===== src/rtl/axi_xbar_pkg.sv =====
// Shared types and defaults for the AXI4 crossbar arbiters.
package axi_xbar_pkg;

  // Per-receiver arbiter phases: waiting, address outstanding, data outstanding.
  typedef enum logic [1:0] {
    ARB_IDLE = 2'd0,
    ARB_ADDR = 2'd1,
    ARB_DATA = 2'd2
  } arb_state_e;

  // Default stall budget before a granted sender is forcibly released.
  localparam int unsigned ARB_TIMEOUT_DEF = 256;

endpackage


===== src/rtl/axi_rr_picker.sv =====
// Combinational round-robin picker: first asserted request after rr_ptr, modulo SENDER_NUM.
// The request vector is doubled and shifted down by the start position, so a plain
// lowest-set-bit search covers the wrap-around without a second masked pass.
module axi_rr_picker #(
  parameter int unsigned SENDER_NUM = 8,
  parameter int unsigned IDX_W      = $clog2(SENDER_NUM)
) (
  input  logic [SENDER_NUM-1:0] req,
  input  logic [IDX_W-1:0]      rr_ptr,
  output logic [IDX_W-1:0]      win_idx,
  output logic                  win_vld
);

  logic [IDX_W-1:0]      start_c;
  logic [SENDER_NUM-1:0] rot_c;
  int                    off_c;
  int                    sum_c;

  // Rotate requests so the highest-priority sender lands at bit 0, then find the first one.
  always_comb begin
    start_c = (rr_ptr == IDX_W'(SENDER_NUM - 1)) ? '0 : rr_ptr + IDX_W'(1);
    rot_c   = SENDER_NUM'({req, req} >> start_c);
    win_vld = |req;
    off_c   = 0;
    for (int i = SENDER_NUM - 1; i >= 0; i--) begin
      if (rot_c[i]) off_c = i;
    end
    sum_c = int'(start_c) + off_c;
    if (sum_c >= int'(SENDER_NUM)) sum_c = sum_c - int'(SENDER_NUM);
    win_idx = IDX_W'(sum_c);
  end

endmodule


===== src/rtl/axi_xbar_rx_arbiter.sv =====
// Per-receiver arbiter of the AXI4 crossbar: round-robin grant held for one whole burst.
// Optional stall watchdog enabled by defining AXI_ARB_TIMEOUT_EN.
module axi_xbar_rx_arbiter
  import axi_xbar_pkg::*;
#(
  parameter int unsigned SENDER_NUM = 8,
  parameter int unsigned TIMEOUT    = ARB_TIMEOUT_DEF,
  parameter int unsigned IDX_W      = $clog2(SENDER_NUM)
) (
  input  logic                  ACLK,
  input  logic                  ARESETn,
  input  logic [SENDER_NUM-1:0] req,
  input  logic                  addr_hs,
  input  logic                  last_hs,
  output logic [SENDER_NUM-1:0] grant,
  output logic [IDX_W-1:0]      grant_idx,
  output logic                  busy,
  output logic                  timeout_err
);

  arb_state_e            state_q, state_d;
  logic [SENDER_NUM-1:0] grant_q, grant_d;
  logic [IDX_W-1:0]      idx_q, idx_d;
  logic [IDX_W-1:0]      rr_ptr_q, rr_ptr_d;
  logic                  busy_q, busy_d;
  logic                  release_c;
  logic                  forced_c;
  logic [IDX_W-1:0]      win_idx_c;
  logic                  win_vld_c;

  axi_rr_picker #(
    .SENDER_NUM (SENDER_NUM),
    .IDX_W      (IDX_W)
  ) u_picker (
    .req     (req),
    .rr_ptr  (rr_ptr_q),
    .win_idx (win_idx_c),
    .win_vld (win_vld_c)
  );

`ifdef AXI_ARB_TIMEOUT_EN
  localparam int unsigned CNT_W = $clog2(TIMEOUT + 1);

  logic [CNT_W-1:0] stall_cnt_q, stall_cnt_d;
  logic             tmo_q;

  // Stall counter: runs while a burst is outstanding, cleared by any handshake or release.
  always_comb begin
    stall_cnt_d = '0;
    forced_c    = 1'b0;
    if (state_q != ARB_IDLE && !addr_hs && !last_hs) begin
      if (stall_cnt_q == CNT_W'(TIMEOUT - 1)) begin
        forced_c = 1'b1;
      end else begin
        stall_cnt_d = stall_cnt_q + CNT_W'(1);
      end
    end
  end

  // Stall counter and one-cycle timeout pulse registers.
  always_ff @(posedge ACLK or negedge ARESETn) begin
    if (!ARESETn) begin
      stall_cnt_q <= '0;
      tmo_q       <= 1'b0;
    end else begin
      stall_cnt_q <= stall_cnt_d;
      tmo_q       <= forced_c;
    end
  end

  assign timeout_err = tmo_q;
`else
  assign forced_c    = 1'b0;
  assign timeout_err = 1'b0;
`endif

  // Next-state: arbitrate in IDLE, track address/data phases, release on burst end or stall.
  always_comb begin
    state_d   = state_q;
    grant_d   = grant_q;
    idx_d     = idx_q;
    rr_ptr_d  = rr_ptr_q;
    busy_d    = busy_q;
    release_c = 1'b0;
    unique case (state_q)
      ARB_IDLE: begin
        if (win_vld_c) begin
          state_d = ARB_ADDR;
          grant_d = SENDER_NUM'(1) << win_idx_c;
          idx_d   = win_idx_c;
          busy_d  = 1'b1;
        end
      end
      ARB_ADDR: begin
        if (addr_hs && last_hs) begin
          release_c = 1'b1;
        end else if (addr_hs) begin
          state_d = ARB_DATA;
        end
      end
      ARB_DATA: begin
        if (last_hs) release_c = 1'b1;
      end
      default: release_c = 1'b1;
    endcase
    if (forced_c) release_c = 1'b1;
    // Winner drops to lowest priority for the next arbitration.
    if (release_c) begin
      state_d  = ARB_IDLE;
      grant_d  = '0;
      idx_d    = '0;
      busy_d   = 1'b0;
      rr_ptr_d = idx_q;
    end
  end

  // State, grant and round-robin pointer registers.
  always_ff @(posedge ACLK or negedge ARESETn) begin
    if (!ARESETn) begin
      state_q  <= ARB_IDLE;
      grant_q  <= '0;
      idx_q    <= '0;
      rr_ptr_q <= IDX_W'(SENDER_NUM - 1);
      busy_q   <= 1'b0;
    end else begin
      state_q  <= state_d;
      grant_q  <= grant_d;
      idx_q    <= idx_d;
      rr_ptr_q <= rr_ptr_d;
      busy_q   <= busy_d;
    end
  end

  assign grant     = grant_q;
  assign grant_idx = idx_q;
  assign busy      = busy_q;

endmodule

===== config.mk =====
export PLATFORM = asap7
export DESIGN_NAME = axi_xbar_rx_arbiter
export DESIGN_NICKNAME = d
export VERILOG_FILES = /design/src/rtl/axi_xbar_pkg.sv /design/src/rtl/axi_rr_picker.sv /design/src/rtl/axi_xbar_rx_arbiter.sv
export SDC_FILE = /design/constraint.sdc
export NUM_CORES = 1
export LEC_CHECK = 0
export BUFFER_PORTS_ARGS = -buffer_cell BUFx2_ASAP7_75t_R
export CAP_MARGIN = 20
export CORE_ASPECT_RATIO = 2
export CORE_MARGIN = 2
export CORE_UTILIZATION = 45
export CORNER = WC
export CTS_BUF_LIST = BUFx8_ASAP7_75t_R
export DETAILED_ROUTE_END_ITERATION = 16
export HOLD_SLACK_MARGIN = 5.0
export PLACE_DENSITY = 0.69
export RECOVER_POWER = 25
export SETUP_SLACK_MARGIN = 5.0
export SLEW_MARGIN = 20
export SYNTH_ARGS = -nofsm -noshare
export SYNTH_HDL_FRONTEND = slang
export SYNTH_SLANG_ARGS = --single-unit

===== constraint.sdc =====
# times in ps, capacitances in fF
create_clock -name ACLK -period 1605 [get_ports ACLK]
set_input_delay 240.75 -clock ACLK [delete_from_list [all_inputs] [get_ports ACLK]]
set_output_delay 240.75 -clock ACLK [all_outputs]
set_load 1 [all_outputs]

===== asap7_excerpts/config.mk =====
# From asap7/config.mk (excerpt)
# The design's config.mk overrides what is set with ?=.
export DONT_USE_CELLS          = *x1p*_ASAP7* *xp*_ASAP7*
export DONT_USE_CELLS          += SDF* ICG*
export IO_PLACER_H             ?= M4
export IO_PLACER_V             ?= M5
export PLACE_DENSITY ?= 0.60
export MIN_ROUTING_LAYER       ?= M2
export MIN_CLK_ROUTING_LAYER   ?= M4
export MAX_ROUTING_LAYER       ?= M7

===== asap7_excerpts/tech.lef =====
# From asap7/lef/asap7_tech_1x_201209.lef (excerpt)
LAYER M1
  TYPE ROUTING ;
  DIRECTION VERTICAL ;
  PITCH 0.036 ;
  WIDTH 0.018 ;
END M1
LAYER M2
  TYPE ROUTING ;
  DIRECTION HORIZONTAL ;
  WIDTH 0.018 ;
  PITCH 0.045 0.036 ;
END M2
LAYER M3
  TYPE ROUTING ;
  DIRECTION VERTICAL ;
  PITCH 0.036 ;
  WIDTH 0.018 ;
END M3
LAYER M4
  TYPE ROUTING ;
  DIRECTION HORIZONTAL ;
  PITCH 0.048 ;
  WIDTH 0.024 ;
END M4
LAYER M5
  TYPE ROUTING ;
  DIRECTION VERTICAL ;
  PITCH 0.048 ;
  WIDTH 0.024 ;
END M5
LAYER M6
  TYPE ROUTING ;
  DIRECTION HORIZONTAL ;
  PITCH 0.064 ;
  WIDTH 0.032 ;
END M6
LAYER M7
  TYPE ROUTING ;
  DIRECTION VERTICAL ;
  PITCH 0.064 ;
  WIDTH 0.032 ;
  TYPE ROUTING ;
  DIRECTION VERTICAL ;
END M7
# From asap7/lef/asap7sc7p5t_28_R_1x_220121a.lef (excerpt)
SITE asap7sc7p5t
  CLASS CORE ;
  SIZE 0.054 BY 0.270 ;
END asap7sc7p5t

===== asap7_excerpts/setRC.tcl =====
# From asap7/setRC.tcl (excerpt)
# kohm/um and fF/um, for estimates until the routed wires are extracted.
set_layer_rc -layer M2 -resistance 4.62311E-02 -capacitance 1.84542E-01
set_layer_rc -layer M3 -resistance 3.63251E-02 -capacitance 1.53955E-01
set_layer_rc -layer M4 -resistance 2.03083E-02 -capacitance 1.89434E-01
set_layer_rc -layer M5 -resistance 1.93005E-02 -capacitance 1.71593E-01
set_layer_rc -layer M6 -resistance 1.18619E-02 -capacitance 1.76146E-01
set_layer_rc -layer M7 -resistance 1.25311E-02 -capacitance 1.47030E-01
set_wire_rc -signal -resistance 3.23151E-02 -capacitance 1.73323E-01
set_wire_rc -clock -resistance 5.13971E-02 -capacitance 1.44549E-01

===== asap7_excerpts/cells.lib =====
/* Parts of the Liberty data used for synthesis and timing (excerpt, values as in the source). It
   holds, for a selection of cell families, the type with the most total area after synthesis (run
   1). Some cells of the worst setup path after layout (run 1) are included. Delay tables are given
   for some arcs of that path. Further tables are examples, with their first few index points only.
   All files have the units and conditions of the first. Everything else is left out. */
/* asap7/lib/NLDM/asap7sc7p5t_AO_RVT_SS_nldm_211120.lib.gz */
library (asap7sc7p5t_AO_RVT_SS_nldm_211120) {
  delay_model : table_lookup;
  capacitive_load_unit (1,ff);
  leakage_power_unit : "1pW";
  time_unit : "1ps";
  voltage_unit : "1V";
  input_threshold_pct_fall : 50;
  input_threshold_pct_rise : 50;
  nom_temperature : 100;
  nom_voltage : 0.63;
  output_threshold_pct_fall : 50;
  output_threshold_pct_rise : 50;
  slew_lower_threshold_pct_fall : 10;
  slew_lower_threshold_pct_rise : 10;
  slew_upper_threshold_pct_fall : 90;
  slew_upper_threshold_pct_rise : 90;
  operating_conditions (PVT_0P63V_100C) {
    process : 1;
    temperature : 100;
    voltage : 0.63;
  }
  power_lut_template (power_template_7x7_x1) {
    variable_1 : input_transition_time;
    variable_2 : total_output_net_capacitance;
  }
  cell (AO211x2_ASAP7_75t_R) {
    area : 0.23328;
    leakage_power () {
      value : 2513.79;
    }
    pin (Y) {
      direction : output;
      function : "(A1 * A2) + (B) + (C)";
      internal_power () {
        related_pin : "C";
        when : "(!A1 * !A2 * !B)";
        rise_power (power_template_7x7_x1) {
          index_1 ("5, 10");
          index_2 ("1.44, 2.88");
          values ( \
            "0.12279, 0.128404", \
            "0.118655, 0.124349" \
          );
        }
      }
    }
    pin (A1) {
      direction : input;
      capacitance : 0.843544;
    }
    pin (A2) {
      direction : input;
      capacitance : 0.793978;
    }
    pin (B) {
      direction : input;
      capacitance : 0.768002;
    }
    pin (C) {
      direction : input;
      capacitance : 0.807729;
    }
  }
}
/* asap7/lib/NLDM/asap7sc7p5t_OA_RVT_SS_nldm_211120.lib.gz */
library (asap7sc7p5t_OA_RVT_SS_nldm_211120) {
  cell (OA211x2_ASAP7_75t_R) {
    area : 0.11664;
    leakage_power () {
      value : 2244.72;
    }
    pin (Y) {
      direction : output;
      function : "(A1 * B * C) + (A2 * B * C)";
    }
    pin (A1) {
      direction : input;
      capacitance : 0.452518;
    }
    pin (A2) {
      direction : input;
      capacitance : 0.481403;
    }
    pin (B) {
      direction : input;
      capacitance : 0.364942;
    }
    pin (C) {
      direction : input;
      capacitance : 0.375156;
    }
  }
}
/* asap7/lib/NLDM/asap7sc7p5t_SEQ_RVT_SS_nldm_220123.lib */
library (asap7sc7p5t_SEQ_RVT_SS_nldm_220123) {
  power_lut_template (passive_power_template_7x1) {
    variable_1 : input_transition_time;
  }
  cell (DFFASRHQNx1_ASAP7_75t_R) {
    area : 0.37908;
    leakage_power () {
      value : 4004.39;
    }
    pin (QN) {
      direction : output;
      function : "IQN";
    }
    pin (CLK) {
      direction : input;
      capacitance : 0.433982;
      internal_power () {
        when : "(!D * !RESETN * !SETN * !QN)";
        rise_power (passive_power_template_7x1) {
          index_1 ("5, 10");
          values ( \
            "0.212268, 0.210696" \
          );
        }
      }
    }
    pin (D) {
      direction : input;
      capacitance : 0.527811;
    }
    pin (RESETN) {
      direction : input;
      capacitance : 0.704025;
    }
    pin (SETN) {
      direction : input;
      capacitance : 1.02641;
    }
    ff (IQN,IQNN) {
      clear : "!SETN";
      clocked_on : "CLK";
      next_state : "!D";
      preset : "!RESETN";
    }
  }
}
/* asap7/lib/NLDM/asap7sc7p5t_SIMPLE_RVT_SS_nldm_211120.lib.gz */
library (asap7sc7p5t_SIMPLE_RVT_SS_nldm_211120) {
  lu_table_template (delay_template_7x7_x1) {
    variable_1 : input_net_transition;
    variable_2 : total_output_net_capacitance;
  }
  cell (AND2x2_ASAP7_75t_R) {
    area : 0.08748;
    pin (Y) {
      direction : output;
      function : "(A * B)";
      timing () {
        related_pin : "B";
        timing_sense : positive_unate;
        timing_type : combinational;
        cell_rise (delay_template_7x7_x1) {
          index_1 ("5, 10, 20, 40, 80, 160, 320");
          index_2 ("1.44, 2.88, 5.76, 11.52, 23.04, 46.08, 92.16");
          values ( \
            "27.9971, 33.6814, 43.6938, 62.556, 99.6417, 173.513, 321.044", \
            "29.6422, 35.3243, 45.3045, 64.2141, 101.282, 175.126, 322.664", \
            "32.8624, 38.5289, 48.544, 67.4141, 104.511, 178.392, 325.949", \
            "39.1545, 44.7979, 54.791, 73.6516, 110.788, 184.788, 332.309", \
            "48.3686, 54.1786, 64.3634, 83.3068, 120.4, 194.307, 341.884", \
            "61.0362, 67.081, 77.093, 96.362, 133.583, 207.427, 354.98", \
            "77.367, 84.0879, 94.6544, 113.627, 150.68, 225.064, 372.528" \
          );
        }
      }
    }
    pin (A) {
      direction : input;
      capacitance : 0.447496;
    }
    pin (B) {
      direction : input;
      capacitance : 0.490388;
    }
  }
  cell (OR5x1_ASAP7_75t_R) {
    area : 0.11664;
    leakage_power () {
      value : 872.959;
    }
    pin (Y) {
      direction : output;
      function : "(A) + (B) + (C) + (D) + (E)";
      timing () {
        related_pin : "E";
        timing_sense : positive_unate;
        timing_type : combinational;
        cell_fall (delay_template_7x7_x1) {
          index_1 ("5, 10, 20, 40, 80, 160, 320");
          index_2 ("0.72, 1.44, 2.88, 5.76, 11.52, 23.04, 46.08");
          values ( \
            "70.6392, 77.7301, 88.9244, 106.953, 137.914, 195.008, 306.718", \
            "71.802, 78.8959, 90.0949, 108.141, 139.049, 196.184, 307.888", \
            "73.7134, 80.7947, 91.9709, 110.042, 140.961, 198.074, 309.776", \
            "76.7967, 83.8743, 95.0801, 113.129, 144.065, 201.161, 312.884", \
            "81.9727, 89.0235, 100.183, 118.266, 149.24, 206.321, 318.036", \
            "88.1221, 95.5176, 107.078, 125.597, 156.849, 214.146, 325.878", \
            "95.083, 102.879, 114.881, 134.086, 166.15, 224.027, 336.241" \
          );
        }
      }
    }
    pin (A) {
      direction : input;
      capacitance : 0.483058;
    }
    pin (B) {
      direction : input;
      capacitance : 0.434739;
    }
    pin (C) {
      direction : input;
      capacitance : 0.433194;
    }
    pin (D) {
      direction : input;
      capacitance : 0.434474;
    }
    pin (E) {
      direction : input;
      capacitance : 0.47167;
    }
  }
}

* Cells and area after synthesis (run 1), for the excerpt's cell types
** Instances and area
- DFFASRHQNx1 :: number 17, area 6.444 um^2
- AO211x2 :: number 9, area 2.100 um^2
- OA211x2 :: number 18, area 2.100 um^2
- OR5x1 :: number 10, area 1.166 um^2
- AND2x2 :: number 6, area 0.525 um^2
- other types (28) :: number 138, area 12.597 um^2
- all cells :: number 198, area 24.932 um^2

* Worst setup path after layout (run 1), arc by arc
With extracted wires. A load is pins plus wire; the timer also models wire resistance, so a delay can differ from the table's value at that load.
** Launch
- Path type :: reg2reg
- Clock arrival at the launching flip-flop :: 62.4 ps
** Arc by arc
- DFFASRHQNx1 :: timing arc CLK -> QN, edges rise -> rise, input wire delay 0.0 ps, input slew 21.4 ps, load capacitance 12.29 fF, cell delay 167.5 ps, arrival at the output 229.9 ps
- INVx1 :: timing arc A -> Y, edges rise -> fall, input wire delay 2.2 ps, input slew 197.2 ps, load capacitance 9.53 fF, cell delay 116.6 ps, arrival at the output 348.6 ps
- OA211x2 :: timing arc C -> Y, edges fall -> fall, input wire delay 1.4 ps, input slew 145.0 ps, load capacitance 4.14 fF, cell delay 115.3 ps, arrival at the output 465.4 ps
- OR5x1 :: timing arc E -> Y, edges fall -> fall, input wire delay 0.4 ps, input slew 41.7 ps, load capacitance 1.37 fF, cell delay 83.3 ps, arrival at the output 549.1 ps
- NAND2x1 :: timing arc A -> Y, edges fall -> rise, input wire delay 0.2 ps, input slew 33.4 ps, load capacitance 1.26 fF, cell delay 28.8 ps, arrival at the output 578.0 ps
- AO22x1 :: timing arc A1 -> Y, edges rise -> rise, input wire delay 0.1 ps, input slew 32.0 ps, load capacitance 2.25 fF, cell delay 49.0 ps, arrival at the output 627.1 ps
- AO221x1 :: timing arc A1 -> Y, edges rise -> rise, input wire delay 0.1 ps, input slew 41.3 ps, load capacitance 1.44 fF, cell delay 55.5 ps, arrival at the output 682.7 ps
- FAx1 :: timing arc CI -> CON, edges rise -> fall, input wire delay 0.1 ps, input slew 31.2 ps, load capacitance 0.97 fF, cell delay 31.0 ps, arrival at the output 713.7 ps
- XNOR2x2 :: timing arc A -> Y, edges fall -> rise, input wire delay 0.1 ps, input slew 39.4 ps, load capacitance 1.63 fF, cell delay 52.4 ps, arrival at the output 766.2 ps
- AND2x2 :: timing arc B -> Y, edges rise -> rise, input wire delay 0.1 ps, input slew 22.3 ps, load capacitance 1.15 fF, cell delay 32.4 ps, arrival at the output 798.7 ps
- AND3x1 :: timing arc C -> Y, edges rise -> rise, input wire delay 0.1 ps, input slew 16.5 ps, load capacitance 0.58 fF, cell delay 35.5 ps, arrival at the output 834.4 ps
- AO21x1 :: timing arc B -> Y, edges rise -> rise, input wire delay 0.0 ps, input slew 18.6 ps, load capacitance 2.93 fF, cell delay 39.1 ps, arrival at the output 873.5 ps
- AO32x1 :: timing arc A2 -> Y, edges rise -> rise, input wire delay 0.1 ps, input slew 48.9 ps, load capacitance 0.61 fF, cell delay 42.3 ps, arrival at the output 915.9 ps
** End of the path
- Data arrival time :: 916.0 ps
- Required time :: 1636.4 ps
- Slack :: 720.4 ps

==> results of run 1 <==
-- worst max-delay path, stage by stage (launching register included) --
cell and delay (ps):
DFFASRHQNx1 167, INVx1 117, OA211x2 115, OR5x1 83, NAND2x1 29, AO22x1 49, AO221x1 55, FAx1 31
XNOR2x2 52, AND2x2 32, AND3x1 36, AO21x1 39, AO32x1 42
-- routing by layer --
| layer | track usage (%) | routed length (um) |
|---|---|---|
| M7 | 0 | 0 |
| M6 | 0 | 0 |
| M5 | 2.69 | 37 |
| M4 | 0.802 | 22 |
| M3 | 12.0 | 315 |
| M2 | 7.63 | 166 |
-- stage by stage --
step | setup slack [ps] | hold slack [ps] | utilization (%)
finish | 720 | 87.2 | 54.1
global placement | 731 | 87.2 | 53.0
global route | 685 | 92.5 | 54.1
detailed placement | 725 | 88.3 | 53.0
floorplan | 785 | 81.7 | -
CTS | 719 | 88.4 | 54.1
-- logic make-up (layout without fill, tap and decap cells) --
kind of cell,count (synthesis),after routing,synth area share (%)
flops,17,17,25.8
compound gates,66,66,35.9
xor+xnor,4,4,2.57
buf+inv,45,55,10.5
fa+ha+maj,1,1,0.819
other cells,2,18,0.351
simple gates,63,63,24.0
-- worst paths after layout --
check | slack, ps | end | start
max reg2reg | 720 | grant[7] | rr_ptr_q[0]
min | 87 | busy | busy
min in group asynchronous | 191 | state_q[1] | ARESETn
max | 720 | grant[7] | rr_ptr_q[0]
max in group asynchronous | 1350 | rr_ptr_q[1] | ARESETn
min reg2reg | 87 | busy | busy
-- cell type report --
class	instances	share of cell area, %
repair buffers	24	6.09
flip-flops and latches	17	22.4
clock buffers	3	1.83
multi-input cells	134	54.9
tie cells	18	2.74
clock inverters	1	0.203
well taps	76	7.71
inverters	27	4.16
-- sequential cells by signal, indices dropped and copies added, names as in the netlist --
register   cells
state_q        2
rr_ptr_q       3
busy           1
grant          8
grant_idx      3
-- placed cells by master, fill, tap and decap left out, types with 9 or more instances in the layout --
cell type	count
OA211x2	18
AO211x2	9
BUFx2	24
DFFASRHQNx1	17
INVx1	26
OR2x2	10
TIEHIx1	17
NOR2x1	10
OR5x1	10
==> flow_summary.yaml, run 1 <==
run_status:
  status: "finished, final reports clean"
routing:
  drc: 0
  drt_first_iter_violations: 53
  viasPerCell: 6.63
  firstDrtPassIters: 4
  via_count: 1988
  wl_per_cell_um: 1.80
  ant_nets: 0
  totalWireLength_um: 541
layout:
  seq_area_um2: 6.44
  diodes: 0
  multi_input_area_um2: 15.8
  instances_no_fill: 300
  fin_nets: 238
  final_cell_area_um2: 28.8
  fill_cells: 332
  synthToLayoutAreaGrowth_pct: 15.3
  layout-drive-gt1-share_pct: 37.1
sta:
  min_period_over_period_pct: 55.1
  fin_setup_tns_ps: 0
  final-setup-viol-count: 0
  min_period_ps: 885
  finalHoldViolations: 0
  report.final.slew_viol_count: 0
  fin_worst_skew_ps: 3.21
  relSlewSlack_pct: 38.3
  tightest_slew_ps: 197
  rsz0062_at_grt: "false"
  fmax_mhz: 1130
place:
  place.gp.congestion: 0.584
  placed_cells: 296
  dpl.hpwl_um: 469
  place_area_um2: 28.2
  io_buffers: 23
critical_path:
  startpoint_type: "register"
  path_max_fanout: 18
  reg2reg_depth: 12
  required_ps: 1636
  cp.arrival_ps: 916
  crit_type: "reg2reg"
  end_kind: "register"
grt:
  grt_max_degree: 26
  grt_pass1_vias: 1899
  grt_usage_pct: 4.85
  grt-ovfl-total: 0
  grt_pass1_wl_um: 872
floorplanning:
  io_pins: 25
  initial_core_util_pct: 46.9
  die_width_um: 9.26
  dieArea_um2: 135
  num_rows: 38
  die_h_um: 14.5
  core_um2: 53.2
cts:
  root_buffer: "BUFx8"
  cts_hold_buf: 0
  insertion_delay_ps: 62
  cts_resized: 0
  clk_path_buf_depth: 2
  post-cts-setup-buffers: 0
  cts_tree: "done"
  cts_made_buffers: 3
  cts_max_level: 1
  clock-sinks: 17
  clk_pin_slew_ps: 21
synth:
  async_flop_share_pct: 100
  synthTopCellsByArea: "DFFASRHQNx1, AO211x2, OA211x2"
  synth_warnings: 1
  ys_seq_area_share_pct: 25.8
  ys.flop_type: "DFFASRHQNx1"
  synth.distinct_cells: 33
  syn_area_um2: 24.9
  synth_commonest_cells: "INVx1, OA211x2, DFFASRHQNx1, BUFx2"
  syn_avg_cell_area_um2: 0.126
  synth_top_area_share_pct: 25.8
  synth_seq_cells: 17
  synthCells: 198
  yosysTopAreaCell: "DFFASRHQNx1"
  synth.most_common_cell: "INVx1"
flow_run:
  maxCapViolCount: 0
min_path:
  min_path_cells: 1
  hold_path_class: "reg2reg"
Power of run 1 is left out: the tool's default activity adds up to more than one toggle a clock period on the data nets, which glitch-free logic cannot reach.
==> inputs of run 2 (changes only) <==
- clock period: 1605 -> 920 ps (I/O delays scaled with it)
==> run 2 against run 1 <==
Against the previous run:
- first-iteration DRC count decreased by 68%
- core utilization grew 0.11 points
- via count fell by 4.0%
- critical path depth up 1
- setup slack worse by 610 ps
- worst hold slack got worse by 0.79 ps
- critical endpoint unchanged
- highest routed layer unchanged
==> flow_summary.yaml, run 2 (synthesized netlist as in run 1, its figures left out) <==
layout:
  final_cell_area_um2: 28.8
  layout-drive-gt1-share_pct: 36.9
  synthToLayoutAreaGrowth_pct: 15.6
  fill_cells: 318
  diodes: 0
  mostFrequentLayoutCells: "INVx1, BUFx2, OA211x2"
  seq_area_um2: 6.44
  fin_nets: 239
  largest_reg_flops: 8
  final_common_cell: "INVx1"
  multi_input_area_um2: 15.8
  fin_util_pct: 54.2
flow_run:
  maxCapViolCount: 0
routing:
  totalWireLength_um: 535
  via_count: 1908
  firstDrtPassIters: 3
  drc: 0
  viasPerCell: 6.34
  ant_nets: 0
  drt_first_iter_violations: 17
  wl_per_cell_um: 1.78
place:
  place.gp.congestion: 0.575
  io_buffers: 23
  dpl.hpwl_um: 463
  pre_cts_ws_ps: 112
  place_area_um2: 28.2
cts:
  cts_hold_buf: 0
  clk_pin_slew_ps: 20
  clock-sinks: 17
  insertion_delay_ps: 62
  root_buffer: "BUFx8"
  clk_path_buf_depth: 2
  cts_max_level: 1
  cts_resized: 0
  post-cts-setup-buffers: 0
  cts_tree: "done"
  cts_made_buffers: 3
critical_path:
  crit-reg2reg-launch: "rr_ptr_q[1]"
  startpoint_type: "register"
  cp_cell_sequence: "BUFx2 -> INVx2 -> OA211x2 -> OR5x1 -> NAND2x1 -> AO22x1 -> AO221x1 -> FAx1 -> XNOR2x2 -> AND2x2 -> AND3x1 -> AO21x1 -> AO32x1"
  end_kind: "register"
  required_ps: 951
  slowest_stage: "BUFx2"
  rrSetupSlack_ps: 105
  path_delay_family: "compound AO/OA/AOI/OAI gates"
  cp.arrival_ps: 846
  worst_path_largest_cell_delay_ps: 94
  cp.buffers_inverters: 2
  crit_type: "reg2reg"
  r2r-end: "grant[7]"
  reg2reg_depth: 13
  path_max_fanout: 25
sta:
  fin_worst_skew_ps: 2.65
  min_period_over_period_pct: 88.5
  rsz0062_at_grt: "false"
  relSlewSlack_pct: 48.2
  fmax_mhz: 1230
  tightest_slew_ps: 166
  worst_slack_ps: 105
  final-setup-viol-count: 0
  fin_setup_tns_ps: 0
  min_period_ps: 815
  finalHoldViolations: 0
  report.final.slew_viol_count: 0
min_path:
  min_from: "busy"
  hold_path_class: "reg2reg"
  min_path_cells: 1
  worstHoldEndpoint: "busy"
grt:
  grt_pass1_wl_um: 850
  grt_usage_pct: 4.77
  grt_max_degree: 26
  grt_pass1_vias: 1803
  grt-ovfl-total: 0
floorplanning:
  dieArea_um2: 135
  initial_core_util_pct: 46.9
  die_width_um: 9.26
  io_pins: 25
  die_h_um: 14.5
  num_rows: 38
  core_um2: 53.2
run_status:
  status: "finished, final reports clean"
## run 2: cell count changes in the layout (fill, tap and decap cells not counted), sizes merged
cell | previous run | this run
BUF | 27 | 28
## run 2: final cells by class
class                           count  area share [%]
Tie cell                           18            2.73
Timing Repair Buffer               25            6.33
Tap cell                           76            7.69
Inverter                           27            4.15
Multi-Input combinational cell    134            54.8
Sequential cell                    17            22.4
Clock buffer                        3            1.82
Clock inverter                      1           0.152
## run 2: per-stage QoR
stage          hold slack [ps]  instances
3_5_place_dp              86.6        297
2_1_floorplan             81.7        214
4_1_cts                   86.7        301
3_3_place_gp              86.0        297
6_report                  86.4        301
5_1_grt                   88.9        301
## run 2: how the worst max path moves through the flow
stage,from,endpoint,slack [ps],cells after the start
floorplan,rr_ptr_q[1],grant[5],179,14
global placement,rr_ptr_q[1],grant[5],129,13
detailed placement,rr_ptr_q[1],grant[5],112,13
CTS,rr_ptr_q[1],grant[5],110,13
global route,rr_ptr_q[1],grant[7],71,13
finish,rr_ptr_q[1],grant[7],105,13
## run 2: per-layer routing
layer  routed length, um  GRT usage, %  up-vias
M7                     0             0        -
M6                     0             0        0
M5                    14          1.69        0
M4                    19         0.683       14
M3                   333          12.6       61
M2                   167          7.53     1066
M1                     -             -      767
Power of run 2 is left out for the same reason.
==> inputs of run 3 (changes only) <==
- ABC_AREA: unset -> 1
- CORE_ASPECT_RATIO: 2 -> 0.8
==> run 3 against run 2 <==
Against the previous run:
- core utilization shrank 0.19 points
- routed wire length shrank 12%
- count of clock-buffer cells in the layout is the same
- via count decreased by 0.47%
- sequential share of layout area fell by 0.64 points
- largest cell class unchanged
==> flow_summary.yaml, run 3 <==
sta:
  finalHoldViolations: 0
  worst_slack_ps: 135
  final-setup-viol-count: 0
  min_period_over_period_pct: 85.4
  fmax_mhz: 1270
  fin_setup_tns_ps: 0
  relSlewSlack_pct: 44.7
  fin_worst_skew_ps: 1.91
  rsz0062_at_grt: "false"
  report.final.slew_viol_count: 0
  tightest_slew_ps: 177
  min_period_ps: 785
place:
  place_area_um2: 29.1
  dpl.hpwl_um: 398
  pre_cts_ws_ps: 136
  place.gp.congestion: 0.541
  placed_cells: 306
  io_buffers: 23
grt:
  grt-ovfl-total: 0
  grt_pass1_wl_um: 792
  grt_max_degree: 18
  grt_pass1_vias: 1687
  grt_usage_pct: 4.29
critical_path:
  startpoint_type: "register"
  startpoint: "rr_ptr_q[0]"
  required_ps: 952
  end_kind: "register"
  crit-reg2reg-launch: "rr_ptr_q[0]"
  path_max_fanout: 14
  cp.arrival_ps: 817
  rrSetupSlack_ps: 135
  crit_type: "reg2reg"
cts:
  root_buffer: "BUFx8"
  clk_path_buf_depth: 2
  cts_made_buffers: 3
  cts_tree: "done"
  clk_pin_slew_ps: 21
  post-cts-setup-buffers: 0
  cts_hold_buf: 0
  clock-sinks: 17
  cts_max_level: 1
  insertion_delay_ps: 62
  cts_resized: 0
layout:
  layout-drive-gt1-share_pct: 19.5
  instances_no_fill: 310
  synthToLayoutAreaGrowth_pct: 12.7
  fin_nets: 276
  largest_reg_flops: 8
  fill_cells: 341
  mostFrequentLayoutCells: "NOR2x1, INVx1, NAND2x1"
  final_cell_area_um2: 29.7
  final_common_cell: "NOR2x1"
  diodes: 0
synth:
  ys_seq_area_share_pct: 24.5
  synth.most_common_cell: "NOR2x1"
  synth_commonest_cells: "NOR2x1, INVx1, NAND2x1, OAI21x1, AOI21x1"
  syn_area_um2: 26.3
  async_flop_share_pct: 100
  synth_top_area_share_pct: 24.5
  synth_seq_cells: 17
  syn_avg_cell_area_um2: 0.117
  ys.flop_type: "DFFASRHQNx1"
  yosysTopAreaCell: "DFFASRHQNx1"
  synthCells: 225
  synth_warnings: 1
  synthTopCellsByArea: "DFFASRHQNx1, NOR2x1, OAI21x1"
  synth.distinct_cells: 29
routing:
  totalWireLength_um: 469
  via_count: 1899
  wl_per_cell_um: 1.51
  ant_nets: 0
  viasPerCell: 6.13
  drt_first_iter_violations: 32
  firstDrtPassIters: 2
  drc: 0
floorplanning:
  core_um2: 54.9
  initial_core_util_pct: 47.9
  num_rows: 24
  dieArea_um2: 136
  die_h_um: 10.8
  die_width_um: 12.6
  io_pins: 25
min_path:
  hold_path_class: "in2async"
run_status:
  status: "finished, final reports clean"
flow_run:
  maxCapViolCount: 0
[run 3: changes by cell type in the layout (fill, tap and decap cells not counted), sizes merged, moves of 8 or more]
cell	before	now
AOI21	1	20
AO211	9	0
NOR2	10	42
OAI21	1	29
AO32	8	0
OA211	18	0
OR5	10	0
NAND2	8	36
OR2	10	0
[run 3: worst max-delay path, cell delays in order, from the launching register on]
cell and delay, ps:
DFFASRHQNx1 133, BUFx2 90, NOR2x1 48, NOR2x1 33
NAND2x1 21, OAI21x1 23, NOR2x1 29, AOI21x1 54
INVx1 41, NAND3x1 47, FAx1 41, XOR2x2 61
INVx1 22, AND2x4 39, NOR2x2 20, NAND2x2 24
OAI21x1 25
[run 3: layer usage]
metal	vias up	routed length (um)	track usage, %
M5	0	13	0.941
M7	-	0	0
M3	101	199	7.19
M4	18	42	1.53
M6	0	0	0
M1	763	-	-
M2	1017	213	11.2
[run 3: path summary, 6_finish.rpt]
kind / depth (start not counted) / endpoint
max: 16 / grant[6]
min: 1 / state_q[0]
max reg2reg: 16 / grant[6]
min reg2reg: 2 / busy
max in group asynchronous: 1 / rr_ptr_q[0]
min in group ACLK: 2 / busy
[run 3: kinds of logic (layout without fill, tap and decap cells)]
| family | after synthesis | after routing | share of synthesized area (%) |
|---|---|---|---|
| buffers and inverters | 41 | 62 | 9.86 |
| xor gates and xnor gates | 6 | 6 | 3.66 |
| and+or+nand+nor | 98 | 98 | 35.0 |
| adders and majority gates | 1 | 1 | 0.776 |
| DFF | 17 | 17 | 24.5 |
| AOI/OAI and AO/OA | 60 | 60 | 25.9 |
| other | 2 | 18 | 0.332 |
[run 3: final cells by class]
| class | instances | area [um2] | share of cell area [%] |
|---|---|---|---|
| well taps | 48 | 1.40 | 4.72 |
| clock inverters | 1 | 0.0437 | 0.147 |
| tie cells | 18 | 0.787 | 2.65 |
| repair buffers | 24 | 1.75 | 5.90 |
| multi-input cells | 165 | 17.2 | 58.0 |
| clock buffers | 3 | 0.525 | 1.77 |
| flip-flops and latches | 17 | 6.44 | 21.7 |
| inverters | 34 | 1.52 | 5.11 |
[run 3: metrics by stage]
stage | hold slack (ps) | util [%]
after global routing | 91.9 | 54.0
after floorplan | 95.2 | -
final | 90.2 | 54.0
after CTS | 90.4 | 54.0
after global placement | 100 | 52.9
after detailed placement | 101 | 52.9
Power of run 3 is left out for the same reason.
